## src/rtl/multi_note_writer_if.sv

```systemverilog
// Song-RAM write port: one record per cycle, held stable until wr_ready accepts it.
interface multi_note_writer_if #(
    parameter int PAY_W = 23
);
    logic [PAY_W-1:0] payload;
    logic             write_enable;
    logic             wr_ready;

    modport master (output payload, output write_enable, input wr_ready);
    modport slave  (input payload, input write_enable, output wr_ready);
endinterface

```

## src/rtl/multi_note_writer.sv

```systemverilog
// Polyphonic note writer: times each held key in beats and sends {note, start, duration}
// records to the song RAM through a round-robin arbiter.
module multi_note_writer #(
    parameter int                NUM_KEYS  = 8,
    parameter int                NOTE_W    = 6,
    parameter int                ADDR_W    = 7,
    parameter int                DUR_W     = 10,
    parameter logic [NOTE_W-1:0] NOTE_BASE = 6'd24
) (
    input  logic                 clk,
    input  logic                 reset,
    input  logic                 beat,
    input  logic [ADDR_W-1:0]    cur_ram,
    input  logic [NUM_KEYS-1:0]  switch,
    input  logic                 is_hold_writer,
    multi_note_writer_if.master  wr,
    output logic [NUM_KEYS-1:0]  switch_high_pulse,
    output logic [NUM_KEYS-1:0]  switch_low_pulse,
    output logic [7:0]           drop_count
);
    localparam int PAY_W = NOTE_W + ADDR_W + DUR_W;
    localparam int PTR_W = (NUM_KEYS > 1) ? $clog2(NUM_KEYS) : 1;

    typedef enum logic {IDLE = 1'b0, HOLD = 1'b1} chan_state_t;

    logic [NUM_KEYS-1:0] r_sw_q;
    logic [NUM_KEYS-1:0] r_high_pulse;
    logic [NUM_KEYS-1:0] r_low_pulse;
    logic [NUM_KEYS-1:0] w_rise;
    logic [NUM_KEYS-1:0] w_fall;
    logic [NUM_KEYS-1:0] w_pend;
    logic [NUM_KEYS-1:0] w_drop;
    logic [NUM_KEYS-1:0] w_grant;
    logic [PAY_W-1:0]    w_pend_rec [NUM_KEYS];

    logic [PAY_W-1:0]    r_payload;
    logic                r_we;
    logic [PTR_W-1:0]    r_rr_ptr;
    logic [7:0]          r_drop_count;
    logic [7:0]          w_drop_count_next;
    logic                w_load_ok;
    logic                w_found;
    logic [PTR_W-1:0]    w_idx;

    assign w_rise = switch & ~r_sw_q;
    assign w_fall = ~switch & r_sw_q;

    always_ff @(posedge clk) begin
        if (reset) begin
            r_sw_q       <= '0;
            r_high_pulse <= '0;
            r_low_pulse  <= '0;
        end else begin
            r_sw_q       <= switch;
            r_high_pulse <= w_rise;
            r_low_pulse  <= w_fall;
        end
    end

    genvar gi;
    generate
        for (gi = 0; gi < NUM_KEYS; gi++) begin : g_chan
            localparam logic [NOTE_W-1:0] KEY_NOTE = NOTE_BASE + NOTE_W'(gi);

            chan_state_t       r_state, w_state_next;
            logic [DUR_W-1:0]  r_dur, w_dur_next;
            logic [ADDR_W-1:0] r_start, w_start_next;
            logic              w_nv;
            logic [PAY_W-1:0]  w_rec;
            logic              r_pend;
            logic [PAY_W-1:0]  r_pend_rec;

            always_ff @(posedge clk) begin
                if (reset) begin
                    r_state <= IDLE;
                    r_dur   <= '0;
                    r_start <= '0;
                end else begin
                    r_state <= w_state_next;
                    r_dur   <= w_dur_next;
                    r_start <= w_start_next;
                end
            end

            // Beats in the rise and fall cycles are deliberately not counted.
            always_comb begin
                w_state_next = r_state;
                w_dur_next   = r_dur;
                w_start_next = r_start;
                w_nv         = 1'b0;
                w_rec        = '0;
                case (r_state)
                    IDLE: begin
                        if (w_rise[gi]) begin
                            w_state_next = HOLD;
                            w_start_next = cur_ram;
                            w_dur_next   = '0;
                            if (!is_hold_writer) begin
                                w_nv  = 1'b1;
                                w_rec = {KEY_NOTE, cur_ram, {DUR_W{1'b0}}};
                            end
                        end
                    end
                    HOLD: begin
                        if (w_fall[gi]) begin
                            w_state_next = IDLE;
                            if (is_hold_writer) begin
                                w_nv  = 1'b1;
                                w_rec = {KEY_NOTE, r_start, r_dur};
                            end
                        end else if (beat && (r_dur != {DUR_W{1'b1}})) begin
                            w_dur_next = r_dur + 1'b1;
                        end
                    end
                    default: w_state_next = IDLE;
                endcase
            end

            // A new record wins over an unsent one; it only counts as a drop if the old one is not leaving now.
            always_ff @(posedge clk) begin
                if (reset) begin
                    r_pend     <= 1'b0;
                    r_pend_rec <= '0;
                end else if (w_nv) begin
                    r_pend     <= 1'b1;
                    r_pend_rec <= w_rec;
                end else if (w_grant[gi]) begin
                    r_pend     <= 1'b0;
                end
            end

            assign w_pend[gi]     = r_pend;
            assign w_pend_rec[gi] = r_pend_rec;
            assign w_drop[gi]     = w_nv & r_pend & ~w_grant[gi];
        end
    endgenerate

    assign w_load_ok = ~r_we | wr.wr_ready;

    always_comb begin : p_arb
        int j;
        w_found = 1'b0;
        w_idx   = '0;
        for (int k = 0; k < NUM_KEYS; k++) begin
            j = int'(r_rr_ptr) + k;
            if (j >= NUM_KEYS) j = j - NUM_KEYS;
            if (!w_found && w_pend[j]) begin
                w_found = 1'b1;
                w_idx   = PTR_W'(j);
            end
        end
        w_grant = (w_load_ok && w_found) ? (NUM_KEYS'(1) << w_idx) : '0;
    end

    always_comb begin : p_drop
        logic [5:0] drop_n;
        logic [8:0] drop_sum;
        drop_n = '0;
        for (int k = 0; k < NUM_KEYS; k++) begin
            drop_n = drop_n + 6'(w_drop[k]);
        end
        drop_sum          = {1'b0, r_drop_count} + 9'(drop_n);
        w_drop_count_next = (drop_sum > 9'd255) ? 8'd255 : drop_sum[7:0];
    end

    always_ff @(posedge clk) begin
        if (reset) begin
            r_payload    <= '0;
            r_we         <= 1'b0;
            r_rr_ptr     <= '0;
            r_drop_count <= '0;
        end else begin
            r_drop_count <= w_drop_count_next;
            if (w_load_ok) begin
                if (w_found) begin
                    r_payload <= w_pend_rec[w_idx];
                    r_we      <= 1'b1;
                    r_rr_ptr  <= (w_idx == PTR_W'(NUM_KEYS - 1)) ? '0 : w_idx + 1'b1;
                end else begin
                    r_we      <= 1'b0;
                end
            end
        end
    end

    assign wr.payload        = r_payload;
    assign wr.write_enable   = r_we;
    assign switch_high_pulse = r_high_pulse;
    assign switch_low_pulse  = r_low_pulse;
    assign drop_count        = r_drop_count;
endmodule

```

## src/flat_wrapper.sv

```systemverilog
// flat-port wrapper written by rule: the top's interface ports become plain ports
module multi_note_writer_flat 
#(
    parameter int                NUM_KEYS  = 8,
    parameter int                NOTE_W    = 6,
    parameter int                ADDR_W    = 7,
    parameter int                DUR_W     = 10,
    parameter logic [NOTE_W-1:0] NOTE_BASE = 6'd24
)
  (clk, reset, beat, cur_ram, switch, is_hold_writer, switch_high_pulse, switch_low_pulse, drop_count, wr_payload, wr_write_enable, wr_wr_ready);
  multi_note_writer_if #(.PAY_W(23)) wr_i ();
  input  logic clk;
  input  logic reset;
  input  logic beat;
  input  logic [ADDR_W-1:0] cur_ram;
  input  logic [NUM_KEYS-1:0] switch;
  input  logic is_hold_writer;
  output logic [NUM_KEYS-1:0] switch_high_pulse;
  output logic [NUM_KEYS-1:0] switch_low_pulse;
  output logic [7:0] drop_count;
  output wire logic [$bits(wr_i.payload)-1:0] wr_payload;
  output wire logic [$bits(wr_i.write_enable)-1:0] wr_write_enable;
  input wire logic [$bits(wr_i.wr_ready)-1:0] wr_wr_ready;
  assign wr_payload = wr_i.payload;
  assign wr_write_enable = wr_i.write_enable;
  assign wr_i.wr_ready = wr_wr_ready;
  multi_note_writer #(.NUM_KEYS(NUM_KEYS), .NOTE_W(NOTE_W), .ADDR_W(ADDR_W), .DUR_W(DUR_W), .NOTE_BASE(NOTE_BASE)) u_core (.clk(clk), .reset(reset), .beat(beat), .cur_ram(cur_ram), .switch(switch), .is_hold_writer(is_hold_writer), .wr(wr_i), .switch_high_pulse(switch_high_pulse), .switch_low_pulse(switch_low_pulse), .drop_count(drop_count));
endmodule
```

## config.mk

```make
export PLATFORM = asap7
export DESIGN_NAME = multi_note_writer_flat
export DESIGN_NICKNAME = d
export VERILOG_FILES = /design/src/rtl/multi_note_writer_if.sv /design/src/rtl/multi_note_writer.sv /design/src/flat_wrapper.sv
export SDC_FILE = /design/constraint.sdc
export NUM_CORES = 1
export LEC_CHECK = 0
export BUFFER_PORTS_ARGS = -buffer_cell BUFx4_ASAP7_75t_R
export CAP_MARGIN = 20
export CORE_MARGIN = 3
export CORE_UTILIZATION = 40
export CORNER = TC
export DETAILED_ROUTE_END_ITERATION = 8
export PLACE_DENSITY = 0.62
export SYNTH_ARGS = -nofsm -noshare
export SYNTH_HDL_FRONTEND = slang
export SYNTH_SLANG_ARGS = --single-unit
```

## constraint.sdc

```tcl
# times in ps, capacitances in fF
create_clock -name clk -period 1100 [get_ports clk]
set_input_delay 330 -clock clk [delete_from_list [all_inputs] [get_ports clk]]
set_output_delay 330 -clock clk [all_outputs]
set_load 2 [all_outputs]
```

# Word-level counts from Yosys, hierarchy flattened
# Index checks and enable logic that the tools add are counted.
# totals
register_bits	395
in_bits	20
word_cells	411
# op_classes
addsub	32
n_lt_le_gt_ge	18
eq_ne	33
shifts	1
muxes	193
bitwise_logic	39
n_reduce_logical	48
# op_table
op	count
23-bit 2-to-1 mux	18
23-bit case mux with 2 select lines	8
22-bit 2-to-1 mux	16
32-bit by 5-bit < comparator with 1-bit output (second input constant)	8
32-bit 2-to-1 mux	8
10-bit 2-to-1 mux	24
32-bit by 5-bit >= comparator with 1-bit output (second input constant)	7
32-bit by 5-bit subtractor with 32-bit output (second input constant)	7
10-bit case mux with 2 select lines	8
10-bit by 1-bit adder with 10-bit output (second input constant)	8
10-bit != test (second input constant)	8
1-bit 2-to-1 mux	75
23-bit binary-select mux with 3-bit select	1
6-bit by 1-bit adder with 6-bit output	6
2-bit != test (second input constant)	16
1-bit case mux with 2 select lines	16
3-bit 2-to-1 mux	9
1-bit binary-select mux with 3-bit select	8
3-bit AND reduction	8
2-bit AND reduction	9
1-bit NOT	17
3-bit by 3-bit adder with 4-bit output (second input constant)	4
1-bit AND	16
8-bit AND	2
19 further kinds	57

# Longest topological paths before layout
# Gate-level depths: netlist (run 1).
# depth
word_depth	41
ltp_mapped	30

# Worst setup path after synthesis (run 1)
# No wires, ideal clock.
# synth_path
path_kind	input-to-reg
startpoint	input is_hold_writer
endpoint	register u_core.r_drop_count[7] (netlist: u_core.drop_count[7])
setup_time_ps	21.5
t_arrival_ps	964.3
t_required_ps	1078.5
slack_ps	114.2
stages	20
n_path_buf	3
cell_sequence	INVx1 > BUFx2 > OR4x1 > BUFx2 > NAND2x1 > BUFx2 > AND2x2 > FAx1 > INVx1 > FAx1 > INVx1 > FAx1 > FAx1 > FAx1 > INVx1 > FAx1 > MAJx2 > OR2x2 > OR3x1 > AOI21x1
# synth_between
elab_chain_len	15
# synth_rtl
element	line_no	rtl
from (decl)	flat_wrapper.sv:17	input logic is_hold_writer;
1-bit 2-to-1 mux, on equally long branches	multi_note_writer.sv:107, multi_note_writer.sv:98	
1-bit 2-to-1 mux, on equally long branches	multi_note_writer.sv:105, multi_note_writer.sv:94	
1-bit case mux with 2 select lines	multi_note_writer.sv:92	case (r_state)
1-bit AND (2 in a row)	multi_note_writer.sv:134	assign w_drop[gi] = w_nv & r_pend & ~w_grant[gi];
1-bit by 1-bit adder with 2-bit output	multi_note_writer.sv:160	drop_n = drop_n + 6'(w_drop[k]);
6-bit by 1-bit adder with 6-bit output (5 in a row)	multi_note_writer.sv:160	
6-bit by 1-bit adder with 6-bit output (*)	multi_note_writer.sv:160	
8-bit by 6-bit adder with 9-bit output (*)	multi_note_writer.sv:162	drop_sum = {1'b0, r_drop_count} + 9'(drop_n);
9-bit by 8-bit > comparator with 1-bit output	multi_note_writer.sv:163	w_drop_count_next = (drop_sum > 9'd255) ? 8'd255 : drop_sum[7:0];
8-bit 2-to-1 mux (*)	multi_note_writer.sv:163	
to (signal assigned)	multi_note_writer.sv:173	r_drop_count <= w_drop_count_next;
to (decl)	multi_note_writer.sv:39	logic [7:0] r_drop_count;
# Every way passes the cells marked *; elsewhere a longest branch is shown, timed or not.
# A chain may end at the register's enable or synchronous reset.

# Final worst setup path (run 1)
# layout_path
startpoint	register u_core.r_rr_ptr[0]
endpoint	register u_core.r_drop_count[7] (netlist: u_core.drop_count[7])
# layout_between
elab_chain_len	41
# layout_rtl
element	line_no	rtl
from (decl)	multi_note_writer.sv:38	logic [PTR_W-1:0] r_rr_ptr;
from (signal assigned)	multi_note_writer.sv:178	r_rr_ptr <= (w_idx == PTR_W'(NUM_KEYS - 1)) ? '0 : w_idx + 1'b1;
parallel branches: the longest is 28 deep, another holds 32-bit by 5-bit subtractor with 32-bit output	-	
8-bit 2-to-1 mux (*)	multi_note_writer.sv:152	w_grant = (w_load_ok && w_found) ? (NUM_KEYS'(1) << w_idx) : '0;
1-bit NOT	multi_note_writer.sv:134	
1-bit AND	multi_note_writer.sv:134	
1-bit by 1-bit adder with 2-bit output	multi_note_writer.sv:160	
6-bit by 1-bit adder with 6-bit output (5 in a row)	multi_note_writer.sv:160	
6-bit by 1-bit adder with 6-bit output (*)	multi_note_writer.sv:160	
8-bit by 6-bit adder with 9-bit output (*)	multi_note_writer.sv:162	
9-bit by 8-bit > comparator with 1-bit output	multi_note_writer.sv:163	
8-bit 2-to-1 mux (*)	multi_note_writer.sv:163	
# Every way passes the cells marked *. The select of a mux whose other input is x is not followed.

==> results summary, run 1 <==
The H-tree depth reported by CTS came out at 1. The minimum setup slack among reg-to-reg paths is 72 ps. The most used flip-flop cell after synthesis is DFFHQNx1_ASAP7_75t_R. The cell area reported after detailed placement came out at 261 µm². The number of inserted diodes is 0. The number of vias in the routed layout is 17228. The starting utilization of the core area is 40.8%.

For the final routed database, the setup TNS stands at 0 ps. Across the routed clock network, the largest skew measured is 11.1 ps. The post-CTS repair timing setup buffer count came out at 0. The maximum clock path buffer count came out at 3. The area of the core is 628 µm². The area growth from synthesis to layout is 6.05%. The maximum achievable frequency came out at 972 MHz. The first global-routing pass estimated 8820 µm of wire. Leaving out fill and tap cells, the most frequent cells in the layout are 353 x DFFHQNx1_ASAP7_75t_R, 196 x AND2x2_ASAP7_75t_R, 144 x OA21x2_ASAP7_75t_R, 135 x INVx1_ASAP7_75t_R, 128 x NAND2x1_ASAP7_75t_R. The residual overflow from global routing is 0.

The overall fraction of global-route tracks in use is 7.05%. The synthesized netlist occupies a cell area of 256 µm². Once detail routing completed, the nets flagged for antenna violations numbered 0. The simple-gate portion of the synthesized area came out at 25.5%. In the routed design, unresolved DRC markers number 0.

The count of filler cells inserted in the layout is 3017. Traced cell by cell, the critical path runs through INVx1 -> OA211x2 -> OR3x1 -> AO22x2 -> OR4x1 -> OA221x2 -> AOI21x1 -> BUFx3 -> NAND2x1 -> OR2x2 -> AND3x1 -> FAx1 -> INVx1 -> FAx1 -> FAx1 -> FAx1 -> INVx1 -> FAx1 -> MAJx2 -> OR2x2 -> OR3x1 -> AOI21x1. The number of buffers inserted during clock tree synthesis came out at 21. The total count of max-transition violations in the final report came to 0. TritonCTS built the clock tree. The hold violation count in the final report came to 0. Summing the areas of all compound-gate instances in the mapped netlist gives 25.0% of the synthesized area.

In this run the tightest slew margin relative to its limit is 19.7%. The maximum single-stage delay on the critical path is 99 ps. 68 I/O pins were placed. The final routed wirelength across all metal layers came out at 6000 µm.

The number of register bits inferred by synthesis came out at 353. In this run the worst hold path is classified as reg -> reg. The summed area of non-filler cells in the final layout is 272 µm². Of the total synthesized cell area, the portion taken by full adders, half adders and majority gates is 1.02%. The number of DRC markers after the initial detailed-route iteration came out at 476. STA classifies the critical path endpoint as a flip-flop.

Among the stages of the critical path, the cell type that occurs most often is FAx1_ASAP7_75t_R. The library cell used most frequently in the layout, excluding fill and tap cells, is DFFHQNx1_ASAP7_75t_R. The slowest stage of the critical path belongs to the cell DFFHQNx1_ASAP7_75t_R.

The number of port buffers came out at 66. The floorplan row count came out at 92. The number of nets in the final layout is 1932. The xor/xnor cell area share of the yosys netlist is 1.69%. Entering global routing, the biggest net connects 135 pins. At the pin with the least slew margin, the transition time is 257 ps. The average footprint of a synthesized cell came out at 0.133 µm². The number of global-route vias before repair came out at 15133. The overall die height came out at 31.3 µm. The count of different cell masters after synthesis came out at 45. The time the worst path needs with I/O delays and setup came out at 1028 ps. The via density per instance is 8.01. The sum of net half-perimeters after detailed placement is 4210 µm. The main combinational cell family by area after synthesis is simple AND/OR/NAND/NOR gates. The count of endpoints failing setup in the final report is 0. The number of gates resized after cts is 0. The die area is 980 µm². The total power is 0.00161 W. The worst voltage drop across the vdd grid is 0.00594 V. Of all nets on the critical path, the largest fanout is 55.

STA puts the critical path data arrival time at 1099 ps. Clock tree synthesis found a total of 353 sinks. The count of yosys warnings during synthesis is 1. The critical path class is reg -> reg. Setup repair after global routing left no endpoint under its margin. The proportion of layout cells with a drive suffix above 1 is 38.3%. The clock root buffer master is BUFx8_ASAP7_75t_R. STA classifies the critical path startpoint as a flip-flop. The clock slew seen by the registers of the worst setup and hold paths is 17 ps. Dividing the detail-routed wire length by the instance count gives 2.79 µm. The overall die width is 31.3 µm. The total of max-cap violations is 0. After layout, the worst path uses 93.5% of the clock period.

The routability-driven placement congestion ratio is 0.574. The flow ran to the end, and the final reports show no timing, DRC or antenna violations. The power density of the placed cells came out at 5940 nW/µm². The first-pass detailed-route iteration total came out at 4. The synthesized net count came out at 1950. The data required time of the critical path came out at 1171 ps. The cell count after synthesis came out at 1923. At the later pin of the worst-skew pair, clock insertion delay measures 96 ps. The share of synthesized flip-flops with an asynchronous set or reset came out at 0%. The post-cts hold buffer count came out at 0.

The share of the Yosys chip area taken by registers is 40.2%. The analysis attributes to cell leakage a power of 250 nW.
state kept, by name, indices dropped and copies added, names as in the netlist:
signal,count
u_core.wr.write_enable,1
u_core.g_chan.r_state,8
u_core.switch_high_pulse,8
u_core.r_sw_q,8
u_core.switch_low_pulse,8
u_core.g_chan.r_pend_rec,144
u_core.wr.payload,21
u_core.g_chan.r_start,56
u_core.g_chan.r_dur,80
u_core.drop_count,8
u_core.g_chan.r_pend,8
u_core.r_rr_ptr,3
final timing paths:
path | startpoint | endpoint | cells after the start
setup / recovery | u_core.r_rr_ptr[0] | u_core.drop_count[7] | 22
hold / removal | u_core.g_chan[1].r_pend_rec[20] | u_core.g_chan[1].r_pend_rec[20] | 1
setup reg to reg | u_core.r_rr_ptr[0] | u_core.drop_count[7] | 22
hold reg to reg | u_core.g_chan[1].r_pend_rec[20] | u_core.g_chan[1].r_pend_rec[20] | 1
layout make-up:
type | instances | area (µm²) | area share [%]
Inverter | 137 | 6.05 | 2.23
Timing Repair Buffer | 95 | 10.0 | 3.70
Sequential cell | 353 | 103 | 37.9
Tie cell | 1 | 0.0437 | 0.0161
Tap cell | 231 | 6.74 | 2.48
Multi-Input combinational cell | 1296 | 136 | 50.2
Clock buffer | 30 | 8.68 | 3.19
Clock inverter | 8 | 0.875 | 0.322
worst max-delay path: cells and delay by family, from the launching register on:
| kind | cells | cell delay, ps |
|---|---|---|
| compound gates | 5 | 187 |
| buf+inv | 4 | 176 |
| flops | 1 | 99 |
| fa+ha+maj | 6 | 283 |
| simple gates | 7 | 250 |
synth_stat cells, types with 9 or more instances:
master	instances	area, µm²
AND2x2_ASAP7_75t_R	196	17.1
NOR2x2_ASAP7_75t_R	14	2.04
NOR2x1_ASAP7_75t_R	111	9.71
OA222x2_ASAP7_75t_R	17	2.97
BUFx2_ASAP7_75t_R	114	8.31
OA22x2_ASAP7_75t_R	61	8.89
AOI21x1_ASAP7_75t_R	33	3.85
OA21x2_ASAP7_75t_R	144	14.7
DFFHQNx1_ASAP7_75t_R	353	103
INVx1_ASAP7_75t_R	136	5.95
AO21x1_ASAP7_75t_R	75	6.56
XOR2x2_ASAP7_75t_R	16	2.57
OAI22x1_ASAP7_75t_R	61	8.89
AO221x1_ASAP7_75t_R	11	1.60
OR2x2_ASAP7_75t_R	35	3.06
OR4x1_ASAP7_75t_R	37	3.78
OR3x1_ASAP7_75t_R	113	9.89
OAI21x1_ASAP7_75t_R	21	2.45
OA211x2_ASAP7_75t_R	90	10.5
MAJx2_ASAP7_75t_R	9	1.18
NAND2x1_ASAP7_75t_R	128	11.2
BUFx3_ASAP7_75t_R	12	1.05
AND3x1_ASAP7_75t_R	61	5.34
XNOR2x2_ASAP7_75t_R	11	1.76
stage by stage:
| stage | std cells | utilization, % | worst slack (ps) | hold slack [ps] |
|---|---|---|---|---|
| floorplan | 1923 | - | 114 | 51.2 |
| global route | 2151 | 43.3 | 38.7 | 54.3 |
| global placement | 2111 | 41.6 | 57.6 | 53.8 |
| CTS | 2149 | 43.1 | 76.8 | 54.0 |
| detailed placement | 2111 | 41.6 | 55.4 | 54.0 |
| finish | 2151 | 43.3 | 71.7 | 53.5 |
cell families after synthesis:
| family | after synthesis |
|---|---|
| AND/OR/NAND/NOR | 716 |
| AO/OA/AOI/OAI | 537 |
| flip-flops | 353 |
| buffers and inverters | 273 |
| XOR/XNOR | 27 |
| adder cells (fa/ha/maj) | 16 |
| other | 1 |
report_power, final:
group	internal [W]	switching, W
Combinational	0.000411	0.000458
Sequential	0.000412	0.0000174
Clock	0.000172	0.000143
metal layers:
metal / GRT usage [%] / wire, µm / up-vias
M7: 0 / 0 / -
M6: 0 / 0 / 0
M5: 1.21 / 137 / 0
M4: 1.32 / 438 / 98
M3: 14.8 / 2980 / 766
M2: 16.6 / 2440 / 9763
M1: - / - / 6601
Power figures use the tool's default switching activity.
==> inputs of run 2 (changes only) <==
Settings changed: HOLD_SLACK_MARGIN from default to 5.0, PLACE_DENSITY 0.62 to default.
==> run 2 against run 1 <==
  * The run now ends with slew limit unresolved
  * Non-clock buffer count rose by 1
  * Cell area down 0.40%
  * Clock skew grew 0.090 ps
  * Hold slack got worse by 0.51 ps
  * Via count is 0.56% higher
  * Sequential power up 0.9%
  * Register-to-register slack lost 9.7 ps
  * Highest routed layer unchanged
==> results summary, run 2 (synthesis results as in run 1) <==
The worst hold slack came to 53.0 ps (-0.505 ps). Grouping stages by cell kind, the critical path spends the most delay in adder cells. The tree is rooted in a BUFx8_ASAP7_75t_R. The time the worst path needs with I/O delays and setup came out at 1038 ps (+9.69 ps). The first-pass GRT wire length was 8850 µm (+0.28%). The critical path class is reg -> reg. The flip-flop count of the largest register after layout came to 144 (unchanged). The worst setup path is launched from a flip-flop.

On the critical path, the stage with the largest delay is an instance of DFFHQNx1_ASAP7_75t_R. The data required time of the critical path came to 1173 ps (+2 ps). The total of max-cap violations came to 0 (unchanged). STA classifies the critical path endpoint as a flip-flop. The first-pass detailed-route iteration total is 4 (unchanged). The clock latency at the later pin of the worst-skew pair is 96 ps (about the same). TritonCTS built the clock tree.

The worst hold path terminates at u_core.g_chan[3].r_pend_rec[20]. The area of the core is 628 µm² (unchanged). The worst voltage drop across the vdd grid is 0.00331 V (-44%).

The power density of the placed cells is 5890 nW/µm² (-0.88%). The number of gates resized after cts is 0 (unchanged). The min-delay analysis places its worst path in the category reg -> reg. The hold violation count in the final report is 0 (unchanged). The number of port buffers is 66 (unchanged). The reported leakage power was 248 nW (-0.77%). The switching component of the power came out at 0.000610 W (-1.4%). The top register by number of flip-flops is u_core.g_chan.r_pend_rec. The routability-driven placement congestion ratio is 0.576 (+0.38%). The number of inserted diodes came to 0 (unchanged). The proportion of layout cells with a drive suffix above 1 came out at 38.3% (about the same). The final clock skew came out at 11.2 ps (+0.0901 ps). The count of endpoints failing setup in the final report is 0 (unchanged). The run finished, with violations left. The number of nets in the final layout is 1933 (+0.052%). The switching share of power is 38.3% (-0.057 points). The residual overflow from global routing came out at 0 (unchanged).

The maximum single-stage delay on the critical path is 113 ps (+14 ps). The library cell appearing most often on the critical path is FAx1_ASAP7_75t_R. The combinational fraction of design power is 54.3% (+0.4 points). The number of DRC markers after the initial detailed-route iteration came out at 372 (-22%). The clock slew seen by the registers of the worst setup and hold paths came out at 17 ps (about the same). The average routed wire per standard cell came out at 2.78 µm (-0.27%). The part of the power in the clock network is 18.5% (-1.0 points). The largest registers in the layout are u_core.g_chan.r_pend_rec x144, u_core.g_chan.r_dur x80, u_core.g_chan.r_start x56.

The overall die width is 31.3 µm (unchanged). The area growth from synthesis to layout is 5.62%. The clock net sink count came out at 353 (unchanged). The launch instance of the worst min-delay path is u_core.g_chan[3].r_pend_rec[20]. The post-CTS repair timing setup buffer count came out at 0 (unchanged).

The endpoint of the worst register-to-register path is u_core.drop_count[7]. The sum of net half-perimeters after detailed placement was 4200 µm (-0.33%). The post-route antenna net violation count is 0 (unchanged). The headroom to the max-slew limit came out at -0.184% (-20 points). The maximum achievable frequency was 963 MHz (-0.93%). The via density per instance is 8.06 (+0.60%). The highest fanout seen on the critical path is 21 (-62%). The final routed wirelength across all metal layers is 5980 µm (-0.32%). The number of cells on the worst hold path came out at 1 (unchanged).

The floorplan row count is 92 (unchanged). The part of the total power dissipated in sequential elements is 27.2% (+0.6 points). The maximum clock path buffer count came out at 3 (unchanged). The worst register-to-register path begins at u_core.r_rr_ptr[1]. The final reports fail on slew limit. The number of vias in the routed layout came out at 17324 (+0.56%). The total count of max-transition violations in the final report came out at 4 (+4). The internal power consumption came to 0.000984 W (-1.2%). The number of buffers inserted during clock tree synthesis came out at 21 (unchanged). The library cells used most frequently in the layout, excluding fill and tap cells, are 353 x DFFHQNx1_ASAP7_75t_R, 196 x AND2x2_ASAP7_75t_R, 144 x OA21x2_ASAP7_75t_R, 135 x INVx1_ASAP7_75t_R, 128 x NAND2x1_ASAP7_75t_R. The final routed DRC violation total is 0 (unchanged). The number of global-route vias before repair came to 15152 (+0.13%). Setup repair after global routing left no endpoint under its margin. The maximum number of pins on one net before global-route repair is 118 (-13%). The buffer and inverter count on the worst path is 5 (+1). The die area is 980 µm² (unchanged). The starting utilization of the core area came out at 40.8% (unchanged).

The overall die height came out at 31.3 µm (unchanged). The number of cell instances on the worst register-to-register path came to 25 (+14%). The leading cell type in the layout, fill and taps excluded is DFFHQNx1_ASAP7_75t_R. The overall fraction of global-route tracks in use was 7.06% (about the same). The endpoint arrival time on the critical path came out at 1111 ps (+12 ps). The final critical-path share of the clock period came to 94.4% (+0.88 points). The final setup TNS is 0 ps (unchanged).

The count of filler cells inserted in the layout came to 3020 (+0.099%). The number of top-level pins came out at 68 (unchanged). The post-cts hold buffer count came out at 0 (unchanged).

The actual slew at the worst max-slew pin came out at 321 ps (+63.7 ps). The H-tree depth reported by CTS was 1 (unchanged). The minimum setup slack among reg-to-reg paths is 62 ps (-10 ps).
run 2: cell types whose count changed in the layout (fill, tap and decap cells not counted), sizes merged:
cell,delta
INV,-6
BUF,+5
run 2: power by group through the flow:
| stage | Clock (W) | Sequential (W) | Combinational (W) |
|---|---|---|---|
| detailed placement | 0 | 0.000446 | 0.000858 |
| floorplan | 0 | 0.000435 | 0.000775 |
| global placement | 0 | 0.000446 | 0.000855 |
| finish | 0.000295 | 0.000433 | 0.000866 |
| global route | 0.000309 | 0.000433 | 0.000898 |
| CTS | 0.000298 | 0.000433 | 0.000860 |
run 2: area by class of cell:
| type | instances | area [µm²] | area share, % |
|---|---|---|---|
| tie | 1 | 0.0437 | 0.0162 |
| inverter | 137 | 6.05 | 2.24 |
| sequential | 353 | 103 | 38.0 |
| multi-input combinational | 1296 | 136 | 50.4 |
| clock buffer | 34 | 8.44 | 3.12 |
| timing repair buffer | 96 | 9.84 | 3.64 |
| clock inverter | 2 | 0.219 | 0.0808 |
| tap | 231 | 6.74 | 2.49 |
run 2: worst max-delay path by stage:
stage                                  start                   end  slack [ps]  depth (start not counted)
after floorplan               is_hold_writer  u_core.drop_count[7]         114                         20
after global placement        is_hold_writer  u_core.drop_count[7]          61                         18
after detailed placement      is_hold_writer  u_core.drop_count[7]          57                         18
after CTS                 u_core.r_rr_ptr[1]  u_core.drop_count[7]          75                         25
after global routing      u_core.r_rr_ptr[1]  u_core.drop_count[7]          31                         25
final                     u_core.r_rr_ptr[1]  u_core.drop_count[7]          62                         25
run 2: per-stage QoR:
step / power (W) / worst slack (ps) / instance area (µm²) / util (%) / std cells
global placement: 0.00130 / 60.9 / 261 / 41.6 / 2113
finish: 0.00159 / 62.0 / 271 / 43.1 / 2150
floorplan: 0.00121 / 114 / 256 / - / 1923
detailed placement: 0.00130 / 56.7 / 261 / 41.6 / 2113
CTS: 0.00159 / 74.7 / 270 / 43.0 / 2149
global route: 0.00164 / 31.1 / 271 / 43.1 / 2150
run 2: layer usage:
layer | up-vias | GRT usage [%] | wire length, µm
M1 | 6601 | - | -
M2 | 9778 | 17.5 | 2600
M3 | 852 | 13.9 | 2790
M4 | 93 | 1.54 | 444
M5 | 0 | 1.18 | 148
M6 | 0 | 0 | 0
M7 | - | 0 | 0
run 2: worst reg2reg max path, delay by kind of cell, from the launching register on:
kind / cells / stage delay (ps)
AND/OR/NAND/NOR: 9 / 273
flip-flops: 1 / 113
AO/OA/AOI/OAI: 4 / 126
buffers and inverters: 5 / 164
adder cells (fa/ha/maj): 7 / 341
==> inputs of run 3 (changes only) <==
Settings changed: CELL_PAD_IN_SITES_DETAIL_PLACEMENT from default to 1, CELL_PAD_IN_SITES_GLOBAL_PLACEMENT from default to 1, PLACE_DENSITY_LB_ADDON from default to 0.1.
==> run 3 against run 2 <==
  * The flow now finishes without violations
  * Die area is the same
  * Maximum frequency grew 1.6%
  * Critical path depth shrank 1
  * Flip-flop and latch count is the same
  * Clock power grew 6%
  * Wire length grew 7.3%
  * Worst setup slack gained 16 ps
  * Global-route usage grew 0.56 points
  * Critical path type unchanged
  * Largest power group unchanged
==> results summary, run 3 (synthesis results as in run 1) <==
The post-cts hold buffer count is 0 (unchanged). By instance count, the cell type seen most on the critical path is FAx1_ASAP7_75t_R. The total count of max-transition violations in the final report is 0 (-4). The switching component of the power is 0.000621 W (+1.9%).

The flip-flop count of the largest register after layout is 144 (unchanged). The maximum number of pins on one net before global-route repair came out at 106 (-10%). The startpoint identified for the worst register-to-register timing path is u_core.r_rr_ptr[1]. The count of endpoints failing setup in the final report came out at 0 (unchanged). In this run the most critical hold path is launched from u_core.g_chan[3].r_pend_rec[20]. The worst setup path is of the reg -> reg kind.

The clock latency at the later pin of the worst-skew pair came out at 95 ps (-2 ps). The overall die width came out at 31.3 µm (unchanged). The final routed wirelength across all metal layers came out at 6420 µm (+7.3%).

The H-tree depth reported by CTS is 1 (unchanged). The sum of net half-perimeters after detailed placement came to 4530 µm (+8.0%). The number of top-level pins is 68 (unchanged). The endpoint arrival time on the critical path came out at 1094 ps (-17 ps). The actual slew at the worst max-slew pin was 247 ps (-73.9 ps). The headroom to the max-slew limit is 22.9% (+23 points). The cell class contributing the biggest share of worst-path delay is adder cells. The TritonCTS clock tree is built. The clock root buffer master is BUFx8_ASAP7_75t_R. The post-CTS repair timing setup buffer count came out at 0 (unchanged). The routability-driven placement congestion ratio came out at 0.560 (-2.7%). The nature of the critical path startpoint is a flip-flop. The number of cells on the worst hold path is 1 (unchanged). The die area came out at 980 µm² (unchanged). The buffer and inverter count on the worst path is 4 (-1). The number of inserted diodes came out at 0 (unchanged). The top cell types in the final layout, fill and taps aside, are 353 x DFFHQNx1_ASAP7_75t_R, 196 x AND2x2_ASAP7_75t_R, 144 x OA21x2_ASAP7_75t_R, 135 x INVx1_ASAP7_75t_R, 128 x NAND2x1_ASAP7_75t_R. The starting utilization of the core area came out at 40.8% (unchanged). The first-pass detailed-route iteration total is 4 (unchanged). The number of gates resized after cts came out at 0 (unchanged).

Setup repair after global routing left no endpoint under its margin. The overall fraction of global-route tracks in use is 7.62% (+0.56 points). The total of max-cap violations came out at 0 (unchanged). The worst hold slack came out at 53.4 ps (+0.402 ps). The part of the total power dissipated in sequential elements is 26.5% (-0.7 points). The internal power consumption came out at 0.000992 W (+0.90%).

The minimum setup slack among reg-to-reg paths was 78 ps (+16 ps). The via density per instance came out at 7.99 (-0.79%). The overall die height came out at 31.3 µm (unchanged). The number of port buffers is 66 (unchanged). For hold timing, the worst endpoint is u_core.g_chan[3].r_pend_rec[20]. The average routed wire per standard cell came out at 2.99 µm (+7.3%).

The area growth from synthesis to layout is 5.70% (about the same). The number of buffers inserted during clock tree synthesis was 21 (unchanged). The number of cell instances on the worst register-to-register path is 24 (-4.0%). The cell type of the slowest stage on the worst timing path is FAx1_ASAP7_75t_R. The run finished with clean final reports. The top register by number of flip-flops is u_core.g_chan.r_pend_rec.

The number of global-route vias before repair came out at 15664 (+3.4%). The highest fanout seen on the critical path came out at 32 (+52%). The first-pass GRT wire length came out at 9420 µm (+6.5%). The summed area of non-filler cells in the final layout came out at 271 µm² (about the same). The area of the core is 628 µm² (unchanged). In this run the worst hold path is classified as reg -> reg. The worst voltage drop across the vdd grid is 0.00313 V (-5.6%). The switching share of power came out at 38.5% (+0.23 points). The reported leakage power came out at 249 nW (+0.21%). The largest registers in the layout are u_core.g_chan.r_pend_rec x144, u_core.g_chan.r_dur x80, u_core.g_chan.r_start x56.

The library cell used most frequently in the layout, excluding fill and tap cells, is DFFHQNx1_ASAP7_75t_R. The floorplan row count came out at 92 (unchanged). The number of DRC markers after the initial detailed-route iteration is 354 (-4.8%).

The post-route antenna net violation count came out at 0 (unchanged). The final clock skew came out at 11.4 ps (+0.190 ps). Traced cell by cell, the critical path runs through BUFx3 -> OR2x2 -> XNOR2x2 -> OR3x1 -> AO22x2 -> OR4x1 -> OA221x2 -> AOI21x1 -> AO21x1 -> NOR2x1 -> XNOR2x2 -> FAx1 -> INVx1 -> FAx1 -> INVx1 -> FAx1 -> FAx1 -> FAx1 -> INVx1 -> FAx1 -> MAJx2 -> OR2x2 -> OR3x1 -> AOI21x1. The maximum single-stage delay on the critical path is 76 ps (-37 ps). The time the worst path needs with I/O delays and setup came out at 1022 ps (-16.1 ps). The clock slew seen by the registers of the worst setup and hold paths was 17 ps (about the same). The combinational fraction of design power is 54.1% (-0.2 points). The worst register-to-register path ends at u_core.drop_count[7]. The power density of the placed cells was 5960 nW/µm² (+1.2%). The final critical-path share of the clock period came out at 92.9% (-1.5 points). The worst setup path is captured at a flip-flop. The clock net sink count is 353 (unchanged).

The maximum clock path buffer count came to 3 (unchanged). The maximum achievable frequency was 979 MHz (+1.6%). The hold violation count in the final report is 0 (unchanged).

The part of the power in the clock network is 19.4% (+0.9 points). The final setup TNS is 0 ps (unchanged). The final routed DRC violation total came to 0 (unchanged). The number of vias in the routed layout came out at 17179 (-0.84%). The data required time of the critical path is 1173 ps (about the same). The cell area reported after detailed placement is 261 µm² (about the same). The proportion of layout cells with a drive suffix above 1 came to 38.3% (about the same). The number of nets in the final layout is 1931 (-0.10%).

The residual overflow from global routing is 0 (unchanged).
run 3: final cells by class:
type | instances | area, µm²
multi-input cells | 1296 | 136
clock inverters | 5 | 0.452
fillers | 3766 | 357
repair buffers | 94 | 9.37
flip-flops and latches | 353 | 103
well taps | 231 | 6.74
clock buffers | 32 | 8.89
tie cells | 1 | 0.0437
inverters | 137 | 6.05
run 3: worst max path at each step:
stage / start / to / slack (ps) / depth (start not counted)
after floorplan: is_hold_writer / u_core.drop_count[7] / 114 / 20
after global placement: is_hold_writer / u_core.drop_count[7] / 51 / 19
after detailed placement: is_hold_writer / u_core.drop_count[7] / 43 / 19
after CTS: u_core.r_rr_ptr[1] / u_core.drop_count[7] / 79 / 24
after global routing: u_core.r_rr_ptr[1] / u_core.drop_count[7] / 35 / 24
final: u_core.r_rr_ptr[1] / u_core.drop_count[7] / 78 / 24
run 3: through the flow:
step / total power, W / worst slack [ps] / util (%) / cells
floorplan: 0.00121 / 114 / - / 1923
detailed placement: 0.00132 / 42.7 / 41.6 / 2112
global placement: 0.00131 / 51.2 / 41.6 / 2112
global route: 0.00167 / 35.0 / 43.1 / 2149
finish: 0.00161 / 78.1 / 43.1 / 2149
CTS: 0.00162 / 79.2 / 43.1 / 2149
run 3: per-layer routing:
| layer | wire [µm] | part of all wire [%] | up-vias | GRT usage, % |
|---|---|---|---|---|
| M7 | 0 | 0 | - | 0 |
| M6 | 0 | 0 | 0 | 0 |
| M5 | 120 | 1.9 | 0 | 1.11 |
| M4 | 348 | 5.4 | 81 | 1.31 |
| M3 | 3130 | 49 | 572 | 15.6 |
| M2 | 2820 | 44 | 9928 | 18.6 |
| M1 | - | - | 6598 | - |
run 3: worst register-to-register path, stage by stage, from the launching register on:
cell and delay, ps:
DFFHQNx1_ASAP7_75t_R 61, BUFx3_ASAP7_75t_R 55, OR2x2_ASAP7_75t_R 42, XNOR2x2_ASAP7_75t_R 43, OR3x1_ASAP7_75t_R 38, AO22x2_ASAP7_75t_R 40, OR4x1_ASAP7_75t_R 49, OA221x2_ASAP7_75t_R 46
AOI21x1_ASAP7_75t_R 67, AO21x1_ASAP7_75t_R 45, NOR2x1_ASAP7_75t_R 14, XNOR2x2_ASAP7_75t_R 30, FAx1_ASAP7_75t_R 49, INVx1_ASAP7_75t_R 20, FAx1_ASAP7_75t_R 63, INVx1_ASAP7_75t_R 21
FAx1_ASAP7_75t_R 45, FAx1_ASAP7_75t_R 76, FAx1_ASAP7_75t_R 34, INVx1_ASAP7_75t_R 27, FAx1_ASAP7_75t_R 31, MAJx2_ASAP7_75t_R 37, OR2x2_ASAP7_75t_R 27, OR3x1_ASAP7_75t_R 32
AOI21x1_ASAP7_75t_R 12
run 3: power groups by stage:
stage               combinational [W]  clock, W  sequential [W]
global route                 0.000914  0.000326        0.000428
finish                       0.000873  0.000312        0.000428
global placement             0.000873         0        0.000442
CTS                          0.000880  0.000316        0.000429
floorplan                    0.000775         0        0.000435
detailed placement           0.000877         0        0.000441
